<file path="config.mk">
export PLATFORM = asap7
export DESIGN_NAME = sram22_req_ctrl_flat
export DESIGN_NICKNAME = d
export VERILOG_FILES = /design/src/rtl/sram22_req_ctrl_if.sv /design/src/rtl/sram22_req_ctrl.sv /design/src/flat_wrapper.sv
export SDC_FILE = /design/constraint.sdc
export NUM_CORES = 1
export LEC_CHECK = 0
export BUFFER_PORTS_ARGS = -buffer_cell BUFx4_ASAP7_75t_R
export CORE_MARGIN = 2
export CORE_UTILIZATION = 30
export CORNER = TC
export CTS_BUF_LIST = BUFx2_ASAP7_75t_R
export CTS_CLUSTER_DIAMETER = 10
export DETAILED_ROUTE_END_ITERATION = 12
export PLACE_DENSITY_LB_ADDON = 0.08
export SYNTH_ARGS = -nofsm -noshare
export SYNTH_HDL_FRONTEND = slang
export SYNTH_SLANG_ARGS = --single-unit
</file>
<file path="constraint.sdc">
# times in ps, capacitances in fF
create_clock -name clk -period 190 [get_ports clk]
set_input_delay 0 -clock clk [delete_from_list [all_inputs] [get_ports clk]]
set_output_delay 0 -clock clk [all_outputs]
set_load 3 [all_outputs]
</file>
<file path="src/rtl/sram22_req_ctrl_if.sv">
// Request/response bundle between a client and the SRAM22 front-end.
// master = client side, slave = controller side.
interface sram22_req_ctrl_if #(
    parameter int DATA_WIDTH  = 32,
    parameter int ADDR_WIDTH  = 10,
    parameter int WMASK_WIDTH = 4
);
    logic                   req_valid;
    logic                   req_ready;
    logic                   req_we;
    logic [WMASK_WIDTH-1:0] req_wmask;
    logic [ADDR_WIDTH-1:0]  req_addr;
    logic [DATA_WIDTH-1:0]  req_wdata;
    logic                   rsp_valid;
    logic                   rsp_ready;
    logic [DATA_WIDTH-1:0]  rsp_rdata;

    modport master (
        output req_valid, req_we, req_wmask, req_addr, req_wdata,
        output rsp_ready,
        input  req_ready, rsp_valid, rsp_rdata
    );

    modport slave (
        input  req_valid, req_we, req_wmask, req_addr, req_wdata,
        input  rsp_ready,
        output req_ready, rsp_valid, rsp_rdata
    );
endinterface

</file>
<file path="src/rtl/sram22_req_ctrl.sv">
// SRAM22 request front-end: valid/ready requests to single-cycle macro
// accesses, read data buffered in a credit-protected response FIFO.
module sram22_req_ctrl #(
    parameter int DATA_WIDTH  = 32,
    parameter int ADDR_WIDTH  = 10,
    parameter int WMASK_WIDTH = 4,
    parameter int RSP_DEPTH   = 3
) (
    input  logic                   clk,
    input  logic                   rst,
    sram22_req_ctrl_if.slave       bus,
    output logic                   sram_we,
    output logic [WMASK_WIDTH-1:0] sram_wmask,
    output logic [ADDR_WIDTH-1:0]  sram_addr,
    output logic [DATA_WIDTH-1:0]  sram_din,
    input  logic [DATA_WIDTH-1:0]  sram_dout
);
    localparam int PW = $clog2(RSP_DEPTH);
    localparam int CW = $clog2(RSP_DEPTH + 1);
    localparam logic [PW-1:0] LAST = PW'(RSP_DEPTH - 1);

    logic [PW-1:0]         wr_ptr;
    logic [PW-1:0]         rd_ptr;
    logic [CW-1:0]         count;
    logic                  inflight;
    logic [CW:0]           used;
    logic                  req_fire;
    logic                  write_fire;
    logic                  read_fire;
    logic                  push;
    logic                  pop;
    logic                  valid;
    logic [DATA_WIDTH-1:0] mem [RSP_DEPTH];

    function automatic logic [PW-1:0] bump(input logic [PW-1:0] p);
        return (p == LAST) ? '0 : p + 1'b1;
    endfunction

    // Every accepted read owns a FIFO slot from acceptance until pop,
    // so the in-flight read counts against the credit limit.
    assign used       = {1'b0, count} + (CW + 1)'(inflight);
    assign bus.req_ready = !rst && (used < (CW + 1)'(RSP_DEPTH));
    assign req_fire   = bus.req_valid && bus.req_ready;
    assign write_fire = req_fire && bus.req_we;
    assign read_fire  = req_fire && !bus.req_we;

    assign sram_we    = write_fire;
    assign sram_wmask = write_fire ? bus.req_wmask : '0;
    assign sram_addr  = bus.req_addr;
    assign sram_din   = bus.req_wdata;

    // Macro dout is valid the cycle after the read edge: push then.
    assign push  = inflight;
    assign valid = !rst && (count != '0);
    assign pop   = valid && bus.rsp_ready;

    assign bus.rsp_valid = valid;
    assign bus.rsp_rdata = mem[rd_ptr];

    // Pointers, occupancy and in-flight flag.
    always_ff @(posedge clk) begin
        if (rst) begin
            wr_ptr   <= '0;
            rd_ptr   <= '0;
            count    <= '0;
            inflight <= 1'b0;
        end else begin
            inflight <= read_fire;
            if (push) wr_ptr <= bump(wr_ptr);
            if (pop)  rd_ptr <= bump(rd_ptr);
            unique case ({push, pop})
                2'b10:   count <= count + 1'b1;
                2'b01:   count <= count - 1'b1;
                default: count <= count;
            endcase
        end
    end

    // Capture read data into the FIFO storage.
    always_ff @(posedge clk) begin
        if (!rst && push) mem[wr_ptr] <= sram_dout;
    end

    a_no_overflow: assert property (
        @(posedge clk) disable iff (rst)
        !(push && !pop && count == CW'(RSP_DEPTH))
    );
endmodule
</file>
<file path="src/flat_wrapper.sv">
// flat-port wrapper written by rule: the top's interface ports become plain ports
module sram22_req_ctrl_flat 
#(
    parameter int DATA_WIDTH  = 32,
    parameter int ADDR_WIDTH  = 10,
    parameter int WMASK_WIDTH = 4,
    parameter int RSP_DEPTH   = 3
)
  (clk, rst, sram_we, sram_wmask, sram_addr, sram_din, sram_dout, bus_req_valid, bus_req_we, bus_req_wmask, bus_req_addr, bus_req_wdata, bus_rsp_ready, bus_req_ready, bus_rsp_valid, bus_rsp_rdata);
  sram22_req_ctrl_if #(.DATA_WIDTH(DATA_WIDTH), .ADDR_WIDTH(ADDR_WIDTH), .WMASK_WIDTH(WMASK_WIDTH)) bus_i ();
  input  logic clk;
  input  logic rst;
  output logic sram_we;
  output logic [WMASK_WIDTH-1:0] sram_wmask;
  output logic [ADDR_WIDTH-1:0] sram_addr;
  output logic [DATA_WIDTH-1:0] sram_din;
  input  logic [DATA_WIDTH-1:0] sram_dout;
  input wire logic [$bits(bus_i.req_valid)-1:0] bus_req_valid;
  input wire logic [$bits(bus_i.req_we)-1:0] bus_req_we;
  input wire logic [$bits(bus_i.req_wmask)-1:0] bus_req_wmask;
  input wire logic [$bits(bus_i.req_addr)-1:0] bus_req_addr;
  input wire logic [$bits(bus_i.req_wdata)-1:0] bus_req_wdata;
  input wire logic [$bits(bus_i.rsp_ready)-1:0] bus_rsp_ready;
  output wire logic [$bits(bus_i.req_ready)-1:0] bus_req_ready;
  output wire logic [$bits(bus_i.rsp_valid)-1:0] bus_rsp_valid;
  output wire logic [$bits(bus_i.rsp_rdata)-1:0] bus_rsp_rdata;
  assign bus_i.req_valid = bus_req_valid;
  assign bus_i.req_we = bus_req_we;
  assign bus_i.req_wmask = bus_req_wmask;
  assign bus_i.req_addr = bus_req_addr;
  assign bus_i.req_wdata = bus_req_wdata;
  assign bus_i.rsp_ready = bus_rsp_ready;
  assign bus_req_ready = bus_i.req_ready;
  assign bus_rsp_valid = bus_i.rsp_valid;
  assign bus_rsp_rdata = bus_i.rsp_rdata;
  sram22_req_ctrl #(.DATA_WIDTH(DATA_WIDTH), .ADDR_WIDTH(ADDR_WIDTH), .WMASK_WIDTH(WMASK_WIDTH), .RSP_DEPTH(RSP_DEPTH)) u_core (.clk(clk), .rst(rst), .bus(bus_i), .sram_we(sram_we), .sram_wmask(sram_wmask), .sram_addr(sram_addr), .sram_din(sram_din), .sram_dout(sram_dout));
endmodule
</file>
* After elaboration in Yosys (flattened, before gate mapping) *
Memories as Yosys holds them, arrays and structs flattened. A register that Yosys moved wholly into a read port is not among the register bits.
Index checks and enable logic that the tools add are counted.

word-level totals
  bits in registers = 7
  bits in writable memories = 96
  bits of input ports = 83
  output and inout port bits = 81
  logic and storage cells = 34
  memories kept = 1

memories
  name        depth  bits a word  read ports  clocked after memory_dff  write ports  line                   RTL
  u_core.mem  3      32           1           1                         1            sram22_req_ctrl.sv:33  logic [DATA_WIDTH-1:0] mem [RSP_DEPTH];

cells by class
  add/subtract/negate cells = 5
  $lt $le $gt $ge = 1
  equality and inequality tests = 4
  mux-type cells = 8
  reductions and logical operators = 11

operator list
  operator             count
  $mux 2               4
  $logic_and 1x1->1    7
  $add 2x1->2 const B  3
  $eq 2x2->1 const B   3
  $mux 4               1
  $pmux 2 s2           1
  $reduce_bool 2->1    2
  $add 2x1->3          1
  $lt 3x2->1 const B   1
  $eq 2x1->1 const B   1
  $logic_not 1->1      2
  $mux 1               2
  $sub 2x1->2 const B  1

* Longest topological paths before layout *
Gate-level depths: netlist of the first run.

  depth in word-level cells = 6
  depth in mapped cells = 6
  gate-level depth less buffers = 3

* Least setup slack after synthesis of the first run *
Ideal clock, no wire load.

  path type = register to register
  start = register u_core.inflight
  end = memory u_core.mem[0][23]
  library setup time = 20.0 ps
  data arrival time = 176.4 ps
  data required time = 170.0 ps
  setup slack = -6.4 ps
  cell stages (with the launch flop) = 7
  buffers on the path = 3
  period minus slack after synthesis = 196.4 ps
  path through = DFFHQNx1 BUFx6f NOR2x2 BUFx6f BUFx6f AND3x1 AO21x1

on the way
  longest elaborated chain between the ends = 3

RTL lines
  item                          line                   RTL
  start, declared               sram22_req_ctrl.sv:25  logic inflight;
  start signal, assigned        sram22_req_ctrl.sv:68  inflight <= read_fire;
  $logic_and 1x1->1             sram22_req_ctrl.sv:81  if (!rst && push) mem[wr_ptr] <= sram_dout;
  $mux 1                        sram22_req_ctrl.sv:81
  $mux 1 (implied by the code)  sram22_req_ctrl.sv:81
  end, declared                 sram22_req_ctrl.sv:33

No other way between the ends.

==> results of run 1 <==
==> registers in the layout, indices dropped and copies added, names as in the netlist, named ones only <==
| register | cells |
|---|---|
| u_core.inflight | 1 |
| u_core.rd_ptr | 2 |
| u_core.count | 2 |
| u_core.wr_ptr | 2 |
| u_core.mem | 96 |
==> routing by layer <==
layer	up-vias	GRT usage	routed length [um]
M2	3264	0.146	876
M3	328	0.128	1010
M5	24	0.0177	74
M7	-	0	0
M4	96	0.0256	197
M6	0	0.00218	4
M1	2420	-	-
==> final cells by class <==
type / count / area [um^2] / share of cell area
Inverter: 104 / 4.67 / 0.0467
Clock buffer: 11 / 0.802 / 0.00802
Sequential cell: 105 / 30.6 / 0.306
Multi-Input combinational cell: 325 / 32.2 / 0.322
Clock inverter: 5 / 0.379 / 0.00379
Timing Repair Buffer: 259 / 28.0 / 0.280
Tap cell: 114 / 3.32 / 0.0333
==> through the flow <==
stage          cell area (um^2)  hold slack [ps]  utilization  total power, mW
6_report                    100           0.0620        0.413             1.62
2_1_floorplan              74.9             11.3            -             1.17
4_1_cts                    98.6           0.0617        0.408             1.62
5_1_grt                     100           0.0693        0.413             1.67
3_3_place_gp               82.5           0.0617        0.341             1.29
3_5_place_dp               82.5           0.0617        0.341             1.29
==> report_power, final <==
group	total [mW]	internal, mW	leakage [nW]	switching, mW
Clock	0.297	0.0691	1.16	0.227
Combinational	0.512	0.309	86.9	0.203
Sequential	0.808	0.768	23.5	0.0399
Total	1.62	1.15	112	0.471
==> cell usage in the layout, fill, tap and decap left out, types with 33 or more instances in the layout <==
cell and n:
AO21x1 56, AO21x2 74, BUFx2 119, DFFHQNx1 104
INVx1 102, NAND2x1 37, AND4x1 65, AND3x1 37
OA211x2 33, BUFx6f 43, BUFx4 71
==> kinds of logic (layout without fill, tap and decap cells) <==
logic type / after synthesis / count (layout) / share of synthesized area
simple gates: 154 / 154 / 0.195
buf+inv: 197 / 379 / 0.166
flops: 105 / 105 / 0.409
compound gates: 171 / 171 / 0.230
==> path summary, 6_finish.rpt <==
check | end | cells after the start | slack (ps)
setup reg to reg | u_core.mem[2][30] | 7 | -44
hold / removal | sram_din[18] | 0 | 0.06
hold reg to reg | u_core.mem[1][29] | 1 | 52
setup / recovery | bus_rsp_rdata[17] | 5 | -103
==> what timing repair did <==
item                                    4_1_cts  5_1_grt
hold buffers                                108        0
gates resized for setup                      82       35
setup buffers                                17        9
endpoints found under the hold margin       105        0
cloned                                       19        3
pin swaps                                    56       10
endpoints found under the setup margin      138      142
==> impl_metrics.tcl, run 1 <==
set metrics [dict create \
    start_util 0.310 \
    die_h_um 19.8 \
    grt_pass1_vias 5733 \
    post_drt_wl_per_cell_um 2.34 \
    clk_latency_ps 73 \
    setup_tns_ps -6826 \
    cts_sinks 105 \
    endpoint_kind "output port" \
    drt_wl_total_mm 2.16 \
    rsz0062_at_grt "true" \
    grt_pass1_wl_mm 3.22 \
    leakage_nw 112 \
    synth_most_common_cell "DFFHQNx1" \
    drv_cap 0 \
    htreeDepth 3 \
    cp_top_family "flip-flops" \
    max_freq_mhz 3410 \
    ys_top_cells_by_count "DFFHQNx1, INVx1, BUFx2" \
    clockBufferDepth 2 \
    post-place-ws_ps -19.4 \
    syn2layout_area_growth_pct 33.4 \
    dr.pass1.iters 4 \
    synth_top_area_frac 0.409 \
    grt_max_degree 39 \
    finalNonFillerCells 923 \
    cp.arrival_ps 293 \
    worstHoldStart "bus_req_wdata[18]" \
    slew_headroom 0.733 \
    crit_slowest_cell "DFFHQNx2" \
    syn_nets 710 \
    synth_area_leader_cell "DFFHQNx1" \
    cp_slowest_stage_delay_ps 78 \
    viasPerCell 6.64 \
    crit_buf_inv 2 \
    syn_area_um2 74.9 \
    setup_viol 136 \
    async_flop_share 0 \
    fin_worst_skew_ps 7.25 \
    nFillCells 1220 \
    rr_startpoint "u_core.inflight" \
    powerDensity_nw_per_um2 16200 \
    violations "negative setup slack" \
    hold_class "in2out" \
    syn_avg_cell_area_um2 0.120 \
    period_share 1.54 \
    grt_usage 0.0652 \
    ant_nets 0 \
    fin_crit_ps 293 \
    io_pins 164 \
    ir_worst_vdd_mv 5.00 \
    die_w_um 19.8 \
    ys_seq_elements 105 \
    cts_buffers 9 \
    placementRows 57 \
    final_max_slew_viol_count 0 \
    cts.clk_slew.worst_paths_ps 52 \
    yosys_warnings 1 \
    yosys-top-cells-area "DFFHQNx1, AO21x2, AND4x1" \
    final_hold_viol_count 0 \
    clockRootBuffer "BUFx2" \
    port_buffers 79 \
    worstPathCellList "BUFx16f > NAND2x1 > OA211x2 > AO21x1 > BUFx4" \
    die_area_um2 392 \
    core_area_um2 242 \
    yosysSeqAreaShare 0.409 \
    drive_gt1_frac 0.496 \
    drtIter0Drc 112 \
    drcViolationCount 0 \
    final_nets 887 \
    outcome "finished with violations" \
    crit_type "reg2out" \
    grt_overflow 0 \
    antenna_cells 0 \
    cp.required_ps 190 \
    dp_hpwl_mm 1.25 \
    finalWorstSetupSlack_ps -103 \
    tightest_slew_ps 85.5 \
    cts_tree "done" \
    critPathLaunchType "register" \
    synth_cell_types 24 \
    ys.flop_type "DFFHQNx1" \
    syn_inst 627 \
    place.gp.congestion 0.532 \
    crit_fanout 38 \
    vias 6132 \
    placedCellCount 760 \
]
(Power assumes the default switching activity.)
==> run 2: changes to the inputs <==
- BUFFER_PORTS_ARGS: -buffer_cell BUFx4_ASAP7_75t_R -> unset
- DONT_BUFFER_PORTS: unset -> 1
==> run 2 against run 1 <==
Net effect: the flow still finishes with violations (negative setup slack); combinational power down 12%; maximum frequency up 6.9%; sequential power about the same; sequential share of layout area up 0.65 points; global-route usage about the same; critical endpoint is now bus_rsp_rdata[11]; highest routed layer unchanged.
==> impl_metrics.tcl, run 2 (synthesis results as in run 1) <==
set metrics [dict create \
    cts_sinks 105 \
    crit_type "reg2out" \
    drv_cap 0 \
    cts.clk_slew.worst_paths_ps 52 \
    cts_buffers 9 \
    mostFrequentLayoutCell "BUFx2" \
    dp_hpwl_mm 1.24 \
    leakage_nw 107 \
    grt_pass1_vias 5581 \
    max_freq_mhz 3650 \
    htreeDepth 3 \
    outcome "finished with violations" \
    busiest_layer "M2" \
    cts_tree "done" \
    grt_usage 0.0655 \
    dpl_cell_area_um2 74.4 \
    m2_usage 0.148 \
    antenna_cells 0 \
    die_area_um2 392 \
    fin_worst_skew_ps 6.48 \
    grt_pass1_wl_mm 3.19 \
    viasPerCell 6.79 \
    drive_gt1_frac 0.541 \
    fin_crit_ps 274 \
    grt_max_degree 34 \
    tightest_slew_ps 56.4 \
    final_nets 875 \
    drt_wl_total_mm 2.22 \
    vias 6182 \
    rr_startpoint "u_core.inflight" \
    crit_fanout 13 \
    post_drt_wl_per_cell_um 2.44 \
    final_max_slew_viol_count 0 \
    violations "negative setup slack" \
    drtIter0Drc 155 \
    clk_latency_ps 73 \
    grt_overflow 0 \
    nFillCells 1265 \
    dr.pass1.iters 4 \
    cp.arrival_ps 274 \
    start_util 0.310 \
    finalWorstSetupSlack_ps -84.2 \
    syn2layout_area_growth_pct 30.7 \
    clockBufferDepth 2 \
    grt_use_m4 0.0305 \
    finalCoreUtilization 0.405 \
    final_hold_viol_count 0 \
    endpoint_kind "output port" \
    critPathLaunchType "register" \
    ir_worst_vdd_mv 4.98 \
    powerDensity_nw_per_um2 15900 \
    most-common-layout-cells "BUFx2, AO21x2, DFFHQNx1, INVx1, AND4x1" \
    slew_headroom 0.824 \
    largest_reg_flops 96 \
    cp.required_ps 190 \
    finalInstanceArea_um2 97.9 \
    grt_util_m3 0.126 \
    die_w_um 19.8 \
    die_h_um 19.8 \
    rsz0062_at_grt "true" \
    io_pins 164 \
    ant_nets 0 \
    critical_path.endpoint "bus_rsp_rdata[11]" \
    core_area_um2 242 \
    placementRows 57 \
    port_buffers 0 \
    place.gp.congestion 0.528 \
    setup_viol 137 \
    period_share 1.44 \
    clockRootBuffer "BUFx2" \
    drcViolationCount 0 \
    hold_class "in2out" \
    rr_worst_depth 7 \
    largest_register "u_core.mem" \
    reg2reg_slack_ps -42 \
    total_power_mw 1.56 \
    r2r-end "u_core.mem[2][8]" \
]
run 2: critical path, cell delays in order, from the launching register on:
cell	delay [ps]
DFFHQNx2	69
BUFx6f	25
BUFx12f	21
NAND2x1	10
OA211x2	37
AO21x2	32
run 2: per-layer routing:
layer	routed length (um)	vias to the layer above
M2	918	3347
M7	0	-
M1	-	2396
M5	66	24
M6	4	0
M4	228	94
M3	1010	321
run 2: how the worst min path moves through the flow:
stage,start,slack (ps),cells after the start,to
finish,bus_req_wdata[18],0.06,0,sram_din[18]
global route,bus_req_wdata[0],0.07,0,sram_din[0]
CTS,bus_req_valid,-55,2,u_core.inflight
detailed placement,bus_req_wdata[18],0.06,0,sram_din[18]
global placement,bus_req_wdata[18],0.06,0,sram_din[18]
floorplan,bus_req_we,11,2,u_core.inflight
run 2: repair_timing:
action,in CTS,in global routing
hold endpoints to repair,105,27
cloned,17,5
setup buffers,18,7
hold buffers,148,23
endpoints found under the setup margin,139,142
pin swaps,91,23
gates resized for setup,112,37
run 2: cell type report:
type | instances | area [um^2] | area share
Clock buffer | 10 | 0.729 | 0.00744
Clock inverter | 6 | 0.714 | 0.00729
Inverter | 104 | 4.68 | 0.0478
Multi-Input combinational cell | 325 | 33.6 | 0.343
Sequential cell | 105 | 30.6 | 0.313
Tap cell | 114 | 3.32 | 0.0339
Timing Repair Buffer | 247 | 24.3 | 0.248
run 2: through the flow:
stage | hold WS [ps] | TNS [ps] | cells | setup WS (ps)
finish | 0.0620 | -5907 | 911 | -84.2
global route | 0.0693 | -6993 | 911 | -96.8
CTS | -54.7 | -5788 | 882 | -86.7
detailed placement | 0.0617 | -1662 | 683 | -21.9
global placement | 0.0617 | -1453 | 683 | -18.8
floorplan | 11.3 | -231 | 627 | -5.77
run 2: power by group:
part | internal [mW] | total [mW] | switching, mW
Sequential | 0.768 | 0.810 | 0.0418
Clock | 0.0699 | 0.304 | 0.234
Combinational | 0.254 | 0.448 | 0.194
Total | 1.09 | 1.56 | 0.469
==> run 3: changes to the inputs <==
- RECOVER_POWER: unset -> 100
- REMOVE_ABC_BUFFERS: unset -> 1
==> run 3 against run 2 <==
Net effect: the flow still finishes with violations (negative setup slack); register-to-register slack better by 7 ps; maximum frequency rose by 0.50%; clock skew rose by 0.43 ps.
==> impl_metrics.tcl, run 3 (synthesis results as in run 1) <==
set metrics [dict create \
    cts_buffers 9 \
    grt_max_degree 35 \
    final_max_slew_viol_count 0 \
    reg2reg_slack_ps -35 \
    port_buffers 0 \
    largest_register "u_core.mem" \
    drt_wl_total_mm 2.30 \
    cts_sinks 105 \
    powerDensity_nw_per_um2 16200 \
    worstPathCellList "BUFx6f > BUFx12f > NAND2x1 > OA211x2 > AO21x2" \
    cp.required_ps 190 \
    most-common-layout-cells "BUFx2, AO21x2, DFFHQNx1, INVx1, AND4x1" \
    io_pins 164 \
    wl_m2_um 944 \
    placementRows 57 \
    crit_slowest_cell "DFFHQNx2" \
    hold_slack_ps 0.203 \
    rsz0062_at_grt "true" \
    hold_class "in2out" \
    grt_pass1_vias 5630 \
    dp_hpwl_mm 1.37 \
    final_hold_viol_count 0 \
    crit_fanout 8 \
    post_drt_wl_per_cell_um 2.58 \
    viasPerCell 6.80 \
    dr_wl_m3_um 931 \
    max_freq_mhz 3660 \
    grt_overflow 0 \
    clockRootBuffer "BUFx2" \
    violations "negative setup slack" \
    syn2layout_area_growth_pct 27.2 \
    clockBufferDepth 2 \
    cp_top_family "flip-flops" \
    mostFrequentLayoutCell "BUFx2" \
    fin_crit_ps 273 \
    period_share 1.44 \
    die_area_um2 392 \
    dr.pass1.iters 4 \
    endpoint_kind "output port" \
    outcome "finished with violations" \
    largest_reg_flops 96 \
    crit_type "reg2out" \
    crit_buf_inv 2 \
    finalWorstSetupSlack_ps -82.9 \
    drcViolationCount 0 \
    tightest_slew_ps 67.9 \
    grt_pass1_wl_mm 3.29 \
    start_util 0.310 \
    cts.clk_slew.worst_paths_ps 49 \
    die_h_um 19.8 \
    critPathLaunchType "register" \
    place.gp.congestion 0.530 \
    die_w_um 19.8 \
    finalInstanceArea_um2 95.3 \
    drv_cap 0 \
    leakage_nw 101 \
    fin_worst_skew_ps 6.91 \
    antenna_cells 0 \
    ant_nets 0 \
    final_nets 856 \
    cts_tree "done" \
    nFillCells 1275 \
    cp.arrival_ps 273 \
    vias 6064 \
    cp_slowest_stage_delay_ps 70 \
    drtIter0Drc 126 \
    m4_length_um 256 \
    clk_latency_ps 73 \
    core_area_um2 242 \
    setup_viol 138 \
    grt_usage 0.0677 \
    dpl_cell_area_um2 74.4 \
    ir_worst_vdd_mv 4.36 \
    htreeDepth 3 \
    drive_gt1_frac 0.537 \
    slew_headroom 0.788 \
]
-- run 3: cell count changes in the layout (fill, tap and decap cells not counted), sizes merged --
cell,previous run,this run
BUF,257,237
INV,109,111
CKINVDC,1,0
-- run 3: path summary, 6_finish.rpt --
check / start / endpoint / cells after the start
max: register / bus_rsp_rdata[17] / 5
min: bus_req_wdata[20] / sram_din[20] / 0
max reg2reg: u_core.inflight / u_core.mem[1][1] / 6
min reg2reg: u_core.mem[1][29] / u_core.mem[1][29] / 1
-- run 3: worst reg2reg max path, stage delays in order (launching register included) --
cell and delay [ps]:
DFFHQNx1 63, BUFx3 26, NOR2x2 22, BUFx6f 31, BUFx6f 24, AND4x1 30, AO21x2 17
-- run 3: cell type report --
type,count,area (um^2),area share
Clock inverter,7,0.481,0.00505
Inverter,104,4.65,0.0488
Sequential cell,105,30.6,0.321
Multi-Input combinational cell,325,33.7,0.353
Timing Repair Buffer,228,21.9,0.230
Clock buffer,9,0.656,0.00688
Tap cell,114,3.32,0.0349
-- run 3: through the flow --
| step | std cells | utilization | setup TNS, ps | power, mW | setup WS (ps) |
|---|---|---|---|---|---|
| after global placement | 681 | 0.308 | -1013 | 1.18 | -14.0 |
| after global routing | 892 | 0.394 | -6777 | 1.60 | -96.0 |
| after floorplan | 534 | - | -21405 | 1.13 | -217 |
| final | 892 | 0.394 | -5568 | 1.54 | -82.9 |
| after detailed placement | 681 | 0.308 | -1121 | 1.18 | -15.0 |
| after CTS | 866 | 0.380 | -5705 | 1.53 | -87.2 |
-- run 3: timing repair --
item                                    CTS  global route
setup buffers                             8             4
hold endpoints to repair                105            22
pin swaps                                93            36
endpoints found under the setup margin  139           140
cloned                                   16             3
resized for setup                        82            39
hold buffers                            145            22
-- run 3: report_power, final --
group          internal [mW]  total, mW  switching [mW]  leakage [nW]
registers              0.768      0.813          0.0451          23.5
clock network         0.0615      0.291           0.230          1.10
logic                  0.249      0.440           0.191          76.7
-- run 3: routing by layer --
metal  global-route usage  up-vias  part of all wire
M6                 0.0190        8             0.027
M3                  0.114      282              0.40
M5                 0.0201       54             0.047
M7                      0        -                 0
M2                  0.152     3243              0.41
M4                 0.0373      119              0.11
M1                      -     2358                 -
